[config.mk]
export PLATFORM = ihp-sg13g2
export DESIGN_NAME = outport_fifo
export DESIGN_NICKNAME = d
export VERILOG_FILES = /design/src/rtl/outport_fifo.sv
export SDC_FILE = /design/constraint.sdc
export NUM_CORES = 1
export LEC_CHECK = 0
export BUFFER_PORTS_ARGS = -buffer_cell sg13g2_buf_2
export CORE_UTILIZATION = 56
export CTS_BUF_LIST = sg13g2_buf_16
export CTS_CLUSTER_SIZE = 7
export DETAILED_ROUTE_END_ITERATION = 16
export PLACE_DENSITY = 0.82
export RECOVER_POWER = 100
export SLEW_MARGIN = 20
export SYNTH_ARGS = -nofsm -noshare
export SYNTH_HDL_FRONTEND = slang
export SYNTH_SLANG_ARGS = --single-unit
[constraint.sdc]
create_clock -name clk -period 1.6 [get_ports clk]
set_input_delay 0.32 -clock clk [delete_from_list [all_inputs] [get_ports clk]]
set_output_delay 0.32 -clock clk [all_outputs]
set_load 0.1 [all_outputs]
[src/rtl/outport_fifo.sv]
// Buffered PicoBlaze output port: edge-detected core writes feed a small FIFO that
// drains to a byte-stream peripheral; a status byte reports fill level and overflow.
module outport_fifo #(
    parameter logic [7:0] ADDR      = 8'h05,
    parameter logic [7:0] STAT_ADDR = 8'h06,
    parameter int         DEPTH     = 4,
    parameter int         AW        = 2
) (
    input  logic       clk,
    input  logic       rst,
    input  logic [7:0] address,
    input  logic [7:0] value_in,
    input  logic       wen,
    input  logic       ren,
    output logic [7:0] stat_out,
    output logic [7:0] dev_data,
    output logic       dev_valid,
    input  logic       dev_ready
);

    localparam logic [AW:0]   FULL_CNT = (AW+1)'(DEPTH);
    localparam logic [AW:0]   CNT_ONE  = (AW+1)'(1);
    localparam logic [AW-1:0] PTR_ONE  = AW'(1);

    logic [7:0]    mem [DEPTH];
    logic [AW-1:0] wr_ptr_q, wr_ptr_d;
    logic [AW-1:0] rd_ptr_q, rd_ptr_d;
    logic [AW:0]   count_q, count_d;
    logic          ovf_q, ovf_d;
    logic          wen_q, ren_q;

    logic wr_ev, rd_ev, pop, push, drop, full, empty;

    // Handshake: a byte transfers on every rising edge where dev_valid & dev_ready are
    // both high; dev_data holds steady while dev_valid is high and dev_ready is low.
    assign full      = (count_q == FULL_CNT);
    assign empty     = (count_q == '0);
    assign dev_valid = ~empty;
    assign dev_data  = dev_valid ? mem[rd_ptr_q] : 8'h00;
    assign stat_out  = (address == STAT_ADDR) ? {ovf_q, full, empty, 1'b0, 4'(count_q)} : 8'h00;

    assign wr_ev = wen & ~wen_q & (address == ADDR);
    assign rd_ev = ren & ~ren_q & (address == STAT_ADDR);
    assign pop   = dev_valid & dev_ready;
    // A pop in the same cycle frees the slot, so a write into a full FIFO still lands.
    assign push  = wr_ev & (~full | pop);
    assign drop  = wr_ev & full & ~pop;

    always_comb begin
        wr_ptr_d = push ? wr_ptr_q + PTR_ONE : wr_ptr_q;
        rd_ptr_d = pop  ? rd_ptr_q + PTR_ONE : rd_ptr_q;
        count_d  = count_q;
        if (push && !pop)
            count_d = count_q + CNT_ONE;
        else if (pop && !push)
            count_d = count_q - CNT_ONE;
        ovf_d = ovf_q;
        if (drop)
            ovf_d = 1'b1;
        else if (rd_ev)
            ovf_d = 1'b0;
    end

    always_ff @(posedge clk or negedge rst) begin
        if (!rst) begin
            wr_ptr_q <= '0;
            rd_ptr_q <= '0;
            count_q  <= '0;
            ovf_q    <= 1'b0;
            wen_q    <= 1'b0;
            ren_q    <= 1'b0;
        end else begin
            wr_ptr_q <= wr_ptr_d;
            rd_ptr_q <= rd_ptr_d;
            count_q  <= count_d;
            ovf_q    <= ovf_d;
            wen_q    <= wen;
            ren_q    <= ren;
        end
    end

    // Storage is deliberately left out of reset; count gates what is visible.
    always_ff @(posedge clk) begin
        if (push)
            mem[wr_ptr_q] <= value_in;
    end

endmodule

==> results of run 1 <==
kinds of logic (layout without fill, tap and decap cells):
family,Yosys count,count (layout),share of synthesized area [%]
XOR/XNOR,4,4,1.56
multiplexers,41,41,24.2
other,2,34,0.389
AND/OR/NAND/NOR,44,44,12.9
buffers and inverters,14,73,3.02
AO/OA/AOI/OAI,10,10,2.72
flip-flops,42,42,55.2
per-layer routing:
layer | share of wire (%) | vias up
Metal5 | 0 | -
Metal4 | 1.5 | 0
Metal2 | 61 | 656
Metal1 | - | 752
Metal3 | 38 | 29
state kept, by name, summed over array words and instances (netlist names):
| name | cells |
|---|---|
| ren_q | 1 |
| mem | 32 |
| ovf_q | 1 |
| wen_q | 1 |
| count_q | 3 |
| rd_ptr_q | 2 |
| wr_ptr_q | 2 |
through the flow:
stage | area [um^2] | setup TNS, ps
after global placement | 4430 | 0
final | 4850 | 0
after CTS | 4870 | 0
after detailed placement | 4430 | 0
after floorplan | 4010 | -61.1
after global routing | 4850 | -6.82
cells in the mapped netlist, types with 4 or more instances:
cell / number
inv_1: 7
nor2_1: 5
buf_1: 5
and2_1: 7
o21ai_1: 4
xnor2_1: 4
nand2b_1: 4
dfrbpq_1: 42
nor4_2: 5
nor2b_1: 10
mux2_1: 33
mux4_1: 8
final timing paths:
path / depth (start not counted) / slack (ps) / from / to
worst max-delay path: 6 / 70 / address[4] / stat_out[6]
worst min-delay path: 1 / 250 / ren / ren_q$_DFF_PN0_
worst max register to register: 5 / 210 / count_q[0]$_DFFE_PN0P_ / mem[2][5]$_DFFE_PP_
worst min register to register: 1 / 310 / mem[1][2]$_DFFE_PP_ / mem[1][2]$_DFFE_PP_
max in group asynchronous: 2 / 930 / rst / rd_ptr_q[1]$_DFFE_PN0P_
min in group asynchronous: 1 / 360 / rst / wen_q$_DFF_PN0_
cell type report:
type | count | share of cell area, %
multi-input cells | 99 | 31.8
inverters | 7 | 0.786
tie cells | 34 | 5.09
repair buffers | 51 | 10.7
flip-flops and latches | 42 | 42.5
clock buffers | 9 | 8.42
clock inverters | 6 | 0.674
worst max-delay path, stage by stage:
cell,delay [ps]
buf_16,60
or4_1,240
nor4_2,210
and2_2,170
and2_2,120
buf_16,90
report_power, final:
part / internal, uW / switching (uW) / total (uW)
Combinational: 273 / 130 / 402
Clock: 828 / 344 / 1170
Sequential: 1470 / 65.1 / 1530
Total: 2570 / 539 / 3110
repair_timing:
item	4_1_cts	5_1_grt
setup buffers	0	2
resized for setup	0	2
setup endpoints to repair	0	6
==> key figures, run 1 <==
Outcome
  • Run status: completed

Route
  • Wire length on Metal2: 4190 um
  • Metal3 Wirelength: 2590 um
  • Metal4 wire length: 103 um
  • Via Count: 1437
  • Avg WL per Cell: 27.8 um
  • Final antenna-violating net count: 0
  • DR pass1 iterations: 4
  • DRT Wirelength: 6880 um
  • Iter 0 DRT Violations: 73
  • # DRC: 0
  • Avg Vias per Cell: 5.79

Global routing
  • Gr ovfl total: 0
  • Metal4 Use GR: 0%
  • Initial antenna violation count: 0
  • Metal3 usage: 9.69%
  • Metal2 global-route usage: 21.0%
  • Gr busiest metal: Metal2
  • Vias in the first global route: 1533
  • GRT Overall Usage: 7.27%
  • First-pass GRT wire length: 10700 um
  • Largest net degree at the start of global routing: 9

Timing
  • Tmin final: 1530 ps
  • F_max: 0.655 GHz
  • Final setup violation count: 0
  • Final hold vios: 0
  • Worst-Margin Slew: 368 ps
  • RSZ-0062 raised after global routing: yes
  • WHS: 250 ps
  • Setup ws final: 73.3 ps
  • Slew Limit Headroom: 85.3%
  • Final slew viol count: 0
  • Clock Skews: 1.07 ps
  • Max-fanout violation count: 0
  • Fin crit share: 95.4%

Placement
  • Placer Congestion: 0.470
  • PortBufs: 35
  • DP Worst Slack: 20.1 ps
  • Placed cells: 231
  • Hpwl dp: 4970 um

CTS
  • CTS tree: done
  • H-tree lvl count: 3
  • Longest Clk Path Bufs: 2
  • Hold_buf cts: 0
  • CTS Buf Count: 9
  • Clk Latency, worst-skew pair: 160 ps
  • Clock root cell: buf_16
  • Reg clk slew, reported paths: 20 ps
  • Sink Count: 42

Layout
  • Cell Count, Final, Fillers Out: 248
  • Most frequent cells in the layout: dfrbpq_1, mux2_1, buf_2, tiehi, buf_1
  • Most common cell after layout, fill and taps aside: dfrbpq_1
  • Fin nets: 265
  • Antenna fix cells: 0
  • Fillers: 269
  • Proportion of layout cells with a drive suffix above 1: 22.6%
  • Register area: 0.00206 mm^2
  • Syn-to-layout area delta: 29.9%
  • End-of-flow core utilization: 75.3%
  • Multi-input logic area: 0.00154 mm^2

Synthesis
  • Post-Syn Area: 0.00373 mm^2
  • Post-Syn Instances: 157
  • #FFs+latches synth: 42
  • Syn_area_per_cell: 23.8 um^2
  • Synth Warn #: 1
  • Synth area leaders: dfrbpq_1, mux2_1, mux4_1, nor4_2, nor2b_1
  • Synth top area share: 55.2%
  • Yosys cell types: 26
  • Most used flip-flop cell after synthesis: dfrbpq_1
  • Post-synthesis sequential area ratio: 55.2%
  • Leading area contributor after synthesis: dfrbpq_1

Floorplanning
  • Die X: 117 um
  • CORE AREA: 0.00644 mm^2
  • Initial Util: 57.9%
  • Die Area: 0.0136 mm^2
  • DIE HEIGHT: 117 um
  • Tap Cells: 0
  • Row Count: 21
  • Io pins: 38

Job
  • Max-cap violations: 0

Worst setup path
  • Max FO, Critical Path: 6
  • CP required: 1280 ps
  • Startpoint Class: input pin
  • Critical path type: in -> out
  • CP endpoint kind: output port
  • CP arrival: 1210 ps

Power and ir drop
  • VDD IR max: 0.00529 V
  • Tot Pwr: 3110 uW
  • LEAKAGE: 0.136 uW
  • Pwr/cell area: 641 mW/mm^2

Worst hold path
  • Worst Hold Class: in -> reg
Power figures use the tool's default switching activity.
==> run 2: changes to the inputs <==
--- a/config.mk
+++ b/config.mk
@@ -6,11 +6,12 @@
 export NUM_CORES = 1
 export LEC_CHECK = 0
 export BUFFER_PORTS_ARGS = -buffer_cell sg13g2_buf_2
-export CORE_UTILIZATION = 56
+export CAP_MARGIN = 20
+export CORE_UTILIZATION = 50
 export CTS_BUF_LIST = sg13g2_buf_16
 export CTS_CLUSTER_SIZE = 7
 export DETAILED_ROUTE_END_ITERATION = 16
-export PLACE_DENSITY = 0.82
+export PLACE_DENSITY = 0.74
 export RECOVER_POWER = 100
 export SLEW_MARGIN = 20
 export SYNTH_ARGS = -nofsm -noshare
==> run 2 against run 1 <==
Net effect:
- critical path depth rose by 1
- non-clock buffer count rose by 1
- register-to-register slack improved by 60 ps
==> key figures, run 2 (synthesized netlist as in run 1, its figures left out) <==
Outcome
  • Run status: completed

Layout
  • Syn-to-layout area delta: 30.1%
  • Most common cell after layout, fill and taps aside: dfrbpq_1
  • Cell Count, Final, Fillers Out: 249 (+0.40%)
  • Largest Register: mem
  • Antenna fix cells: 0 (unchanged)
  • Post-route cell area: 0.00485 mm^2 (+0.15%)
  • Most frequent cells in the layout: dfrbpq_1, mux2_1, buf_2
  • Largest register FFs: 32 (unchanged)
  • Regs by FF count: mem (32), count_q (3)
  • Proportion of layout cells with a drive suffix above 1: 23.7% (+1.1 points)
  • Fin nets: 266 (+0.38%)

Global routing
  • Gr ovfl total: 0 (unchanged)
  • First-pass GRT wire length: 9780 um (-8.5%)
  • Largest net degree at the start of global routing: 9 (unchanged)
  • Initial antenna violation count: 0 (unchanged)
  • Vias in the first global route: 1474 (-3.8%)
  • GRT Overall Usage: 6.26% (-1.0 points)

Worst hold path
  • Hold Path Origin: wen
  • Worst Hold Class: in -> reg

Route
  • Avg Vias per Cell: 5.61 (-3.2%)
  • Avg WL per Cell: 25.9 um (-6.5%)
  • # DRC: 0 (unchanged)
  • Final antenna-violating net count: 0 (unchanged)
  • Iter 0 DRT Violations: 52 (-29%)
  • DR pass1 iterations: 4 (unchanged)
  • Via Count: 1397 (-2.8%)
  • DRT Wirelength: 6460 um (-6.2%)

Placement
  • DP Worst Slack: 34.5 ps (+14.4 ps)
  • Hpwl dp: 4990 um (+0.38%)
  • Placer Congestion: 0.469 (-0.21%)
  • Placed cells: 232 (+0.43%)
  • PortBufs: 35 (unchanged)
  • Cell Area, Placed: 0.00445 mm^2 (+0.49%)

Floorplanning
  • Tap Cells: 0 (unchanged)
  • Io pins: 38 (unchanged)
  • Die X: 121 um (+4.1%)
  • Row Count: 22 (+4.8%)
  • CORE AREA: 0.00715 mm^2 (+11%)
  • DIE HEIGHT: 121 um (+4.1%)
  • Initial Util: 52.2% (-5.7 points)
  • Die Area: 0.0147 mm^2 (+8.3%)

Worst setup path
  • CP arrival: 1580 ps (+370 ps)
  • Reg2reg start: count_q[0]$_DFFE_PN0P_
  • Max FO, Critical Path: 5 (-1)
  • Critical path type: in -> reg
  • CP required: 1640 ps (+360 ps)
  • CP startpoint: address[7]
  • Startpoint Class: input pin
  • Reg2reg setup slack: 270 ps (+60 ps)
  • CP endpoint kind: flip-flop

CTS
  • Longest Clk Path Bufs: 2 (unchanged)
  • CTS Buf Count: 9 (unchanged)
  • Reg clk slew, reported paths: 20 ps (about the same)
  • Clock root cell: buf_16
  • Sink Count: 42 (unchanged)
  • H-tree lvl count: 3 (unchanged)
  • Clk Latency, worst-skew pair: 160 ps (about the same)
  • CTS tree: done
  • Hold_buf cts: 0 (unchanged)

Power and ir drop
  • Pwr/cell area: 636 mW/mm^2 (-0.76%)
  • VDD IR max: 0.00396 V (-25%)
  • LEAKAGE: 0.176 uW (+29%)

Timing
  • Slew Limit Headroom: 82.9% (-2.4 points)
  • RSZ-0062 raised after global routing: no
  • Clock Skews: 2.63 ps (+1.56 ps)
  • Fin crit share: 96.6% (+1.2 points)
  • Setup ws final: 54.3 ps (-19.0 ps)
  • Max-fanout violation count: 0 (unchanged)
  • Worst-Margin Slew: 428 ps (+59.4 ps)
  • Final hold vios: 0 (unchanged)
  • Final setup violation count: 0 (unchanged)
  • F_max: 0.647 GHz (-1.2%)
  • Tmin final: 1550 ps (+19.0 ps)
  • Final slew viol count: 0 (unchanged)

Job
  • Max-cap violations: 0 (unchanged)
==> run 2: what timing repair did <==
item / CTS / global route
resized for setup: 0 / 0
setup buffers: 0 / 2
setup endpoints to repair: 0 / 2
==> run 2: power breakdown <==
group          switching [uW]  internal [uW]
logic                     128            268
registers                62.6           1470
clock network             334            827
total                     524           2560
==> run 2: worst max-delay path, cell delays in order <==
cell    delay (ps)
buf_2           60
or4_1          220
buf_1           90
or4_1          270
nor4_1         200
buf_1          220
mux2_1         200
==> run 2: cell type report <==
class                   instances  area [um^2]
clock buffers                   9          408
clock inverters                 6         32.7
fillers                       337         2290
inverters                       7         38.1
multi-input cells              99         1550
flip-flops and latches         42         2060
tie cells                      34          247
repair buffers                 52          524
==> run 2: stage by stage <==
step	utilization [%]	power (uW)	TNS (ps)	hold WS, ps
after floorplan	-	1840	-61.1	299
after global placement	62.3	1930	0	308
after detailed placement	62.3	1940	0	309
after CTS	68.4	3110	0	244
after global routing	67.9	3170	0	247
final	67.9	3090	0	255
==> run 2: worst paths after layout <==
check                                           to  cells past startpoint
max                            mem[3][4]$_DFFE_PP_                      7
max reg2reg                    mem[3][4]$_DFFE_PP_                      5
min in group asynchronous          wen_q$_DFF_PN0_                      1
min reg2reg                    mem[2][0]$_DFFE_PP_                      1
min                                wen_q$_DFF_PN0_                      1
max in group asynchronous  rd_ptr_q[1]$_DFFE_PN0P_                      2
==> run 2: metal layers <==
layer,wire (um),up-vias,share of wire [%],track usage [%]
Metal1,-,751,-,-
Metal2,3780,627,58,17.1
Metal3,2590,16,40,8.93
Metal4,73,3,1.1,0
Metal5,18,-,0.28,0
==> run 3: changes to the inputs <==
--- a/config.mk
+++ b/config.mk
@@ -7,13 +7,12 @@
 export LEC_CHECK = 0
 export BUFFER_PORTS_ARGS = -buffer_cell sg13g2_buf_2
 export CAP_MARGIN = 20
-export CORE_UTILIZATION = 50
+export CORE_UTILIZATION = 45
 export CTS_BUF_LIST = sg13g2_buf_16
 export CTS_CLUSTER_SIZE = 7
 export DETAILED_ROUTE_END_ITERATION = 16
-export PLACE_DENSITY = 0.74
+export PLACE_DENSITY_LB_ADDON = 0.25
 export RECOVER_POWER = 100
-export SLEW_MARGIN = 20
 export SYNTH_ARGS = -nofsm -noshare
 export SYNTH_HDL_FRONTEND = slang
 export SYNTH_SLANG_ARGS = --single-unit
==> run 3 against run 2 <==
Net effect:
- register-to-register slack got worse by 30 ps
- die area is 7.9% higher
- combinational power about the same
- clock power is essentially flat
- critical path depth fell by 1
- flip-flop and latch count is the same
- cell area down 1.7%
- core utilization fell by 7.4 points
- final cell count shrank 0.80%
- global-route usage is 0.50 points lower
- worst hold slack got worse by 1.4 ps
- sequential power is essentially flat
- critical path type is now in -> out
- largest power group unchanged
==> key figures, run 3 (synthesized netlist as in run 1, its figures left out) <==
Placement
  • Placer Congestion: 0.469 (-0.13%)
  • PortBufs: 35 (unchanged)
  • Hpwl dp: 4710 um (-5.5%)

Worst hold path
  • Hold Path Origin: ren
  • Hold path depth: 1 (unchanged)
  • Worst Hold Class: in -> reg
  • End of the worst hold path: ren_q$_DFF_PN0_

Job
  • Max-cap violations: 0 (unchanged)

CTS
  • Sink Count: 42 (unchanged)
  • Hold_buf cts: 0 (unchanged)
  • Reg clk slew, reported paths: 20 ps (about the same)
  • CTS tree: done
  • H-tree lvl count: 3 (unchanged)
  • Clock root cell: buf_16
  • Clk Latency, worst-skew pair: 160 ps (about the same)
  • CTS Buf Count: 9 (unchanged)
  • Longest Clk Path Bufs: 2 (unchanged)

Timing
  • Slew Limit Headroom: 76.5% (-6.4 points)
  • WHS: 253 ps (-1.43 ps)
  • RSZ-0062 raised after global routing: no
  • Fin crit share: 96.0% (-0.65 points)
  • Final hold vios: 0 (unchanged)
  • Tmin final: 1540 ps (-10.4 ps)
  • Max-fanout violation count: 0 (unchanged)
  • Worst-Margin Slew: 589 ps (+161 ps)
  • Final slew viol count: 0 (unchanged)
  • Final setup violation count: 0 (unchanged)
  • F_max: 0.651 GHz (+0.68%)
  • Clock Skews: 2.20 ps (-0.432 ps)

Worst setup path
  • CP endpoint kind: output port
  • Critical path type: in -> out
  • CP arrival: 1220 ps (-360 ps)
  • Startpoint Class: input pin
  • RR Endpoint: mem[3][3]$_DFFE_PP_
  • CP required: 1280 ps (-360 ps)
  • Reg2reg setup slack: 240 ps (-30 ps)
  • Max FO, Critical Path: 3 (-2)
  • Reg2Reg Depth: 5 (unchanged)
  • Reg2reg start: count_q[0]$_DFFE_PN0P_
  • Cells along the critical path: buf_2, or4_1, nor4_2, buf_2, and2_2, buf_2
  • Critical path's slowest cell: or4_1
  • Worst path max stage delay: 240 ps (-30 ps)
  • Worst path most repeated cell: buf_2

Route
  • Final antenna-violating net count: 0 (unchanged)
  • Metal3 Wirelength: 2690 um (+3.9%)
  • Avg Vias per Cell: 5.38 (-4.1%)
  • Via Count: 1329 (-4.9%)
  • # DRC: 0 (unchanged)
  • DR pass1 iterations: 4 (unchanged)
  • Wire length on Metal2: 3520 um (-6.9%)
  • Iter 0 DRT Violations: 31 (-40%)
  • Metal4 wire length: 21 um (-71%)
  • Avg WL per Cell: 25.2 um (-2.8%)
  • DRT Wirelength: 6230 um (-3.5%)

Power and ir drop
  • VDD IR max: 0.0110 V (+180%)
  • Net Sw Frac: 17.1% (+0.080 points)
  • Pwr/cell area: 645 mW/mm^2 (+1.4%)
  • Clock share of power: 38.0% (+0.4 points)
  • Cell Int Power: 2550 uW (-0.43%)
  • Tot Pwr: 3080 uW (-0.33%)
  • Reg power frac: 49.0% (-0.6 points)
  • LEAKAGE: 0.224 uW (+27%)
  • P_sw: 525 uW (+0.14%)
  • Logic pwr share: 13.0% (+0.2 points)

Layout
  • Fin nets: 264 (-0.75%)
  • Antenna fix cells: 0 (unchanged)
  • Syn-to-layout area delta: 27.9%
  • Most common cell after layout, fill and taps aside: dfrbpq_1
  • Fillers: 406 (+20%)
  • Largest register FFs: 32 (unchanged)
  • Largest Register: mem
  • Proportion of layout cells with a drive suffix above 1: 21.1% (-2.6 points)
  • Most frequent cells in the layout: dfrbpq_1, buf_2, mux2_1
  • Regs by FF count: mem (32), count_q (3)

Floorplanning
  • Die Area: 0.0159 mm^2 (+7.9%)
  • Die X: 126 um (+3.9%)
  • Initial Util: 47.3% (-4.9 points)
  • Tap Cells: 0 (unchanged)
  • DIE HEIGHT: 126 um (+3.9%)
  • Row Count: 23 (+4.5%)
  • CORE AREA: 0.00789 mm^2 (+10%)
  • Io pins: 38 (unchanged)

Global routing
  • Initial antenna violation count: 0 (unchanged)
  • Largest net degree at the start of global routing: 9 (unchanged)
  • First-pass GRT wire length: 9870 um (+0.89%)
  • GRT Overall Usage: 5.76% (-0.50 points)
  • Vias in the first global route: 1465 (-0.61%)
  • Gr ovfl total: 0 (unchanged)

Outcome
  • Run status: completed
run 3: worst max-delay path, delay by kind of cell:
| kind | cells | cell delay, ps |
|---|---|---|
| buf+inv | 3 | 400 |
| simple gates | 3 | 500 |
run 3: area by class of cell:
| class | instances | area (um^2) | area share, % |
|---|---|---|---|
| Tie cell | 34 | 247 | 5.17 |
| Multi-Input combinational cell | 99 | 1520 | 31.8 |
| Inverter | 7 | 38.1 | 0.799 |
| Clock buffer | 9 | 408 | 8.56 |
| Timing Repair Buffer | 50 | 470 | 9.85 |
| Sequential cell | 42 | 2060 | 43.1 |
| Clock inverter | 6 | 32.7 | 0.685 |
run 3: layer usage:
layer / track usage, % / up-vias / part of all wire [%]
Metal1: - / 749 / -
Metal5: 0 / - / 0
Metal2: 14.9 / 578 / 56
Metal3: 8.77 / 2 / 43
Metal4: 0.0898 / 0 / 0.34
run 3: worst max path at each step:
stage | slack, ps | from | end | depth (start not counted)
after floorplan | -60 | address[4] | stat_out[6] | 4
after global placement | 50 | address[4] | stat_out[2] | 5
after detailed placement | 30 | address[4] | stat_out[2] | 5
after CTS | 30 | address[4] | stat_out[2] | 5
after global routing | 20 | address[4] | stat_out[6] | 7
final | 60 | address[4] | stat_out[2] | 6
run 3: stage by stage:
step	std cells	setup TNS [ps]	setup WS (ps)	utilization (%)	cell area (um^2)
3_5_place_dp	230	0	34.5	56.1	4430
2_1_floorplan	189	-61.1	-61.1	-	4010
3_3_place_gp	230	0	53.0	56.1	4430
4_1_cts	245	0	34.7	61.7	4870
5_1_grt	247	0	20.6	60.5	4770
6_report	247	0	64.7	60.5	4770
run 3: power by group through the flow:
stage / combinational [uW] / clock [uW] / sequential [uW]
after global routing: 418 / 1230 / 1510
after CTS: 404 / 1180 / 1510
after global placement: 399 / 0 / 1520
after detailed placement: 403 / 0 / 1520
after floorplan: 355 / 0 / 1490
final: 399 / 1170 / 1510
run 3: repair_timing:
action,CTS,global route
setup buffers,0,2
resized for setup,0,0
setup endpoints to repair,0,6
hold endpoints to repair,0,0
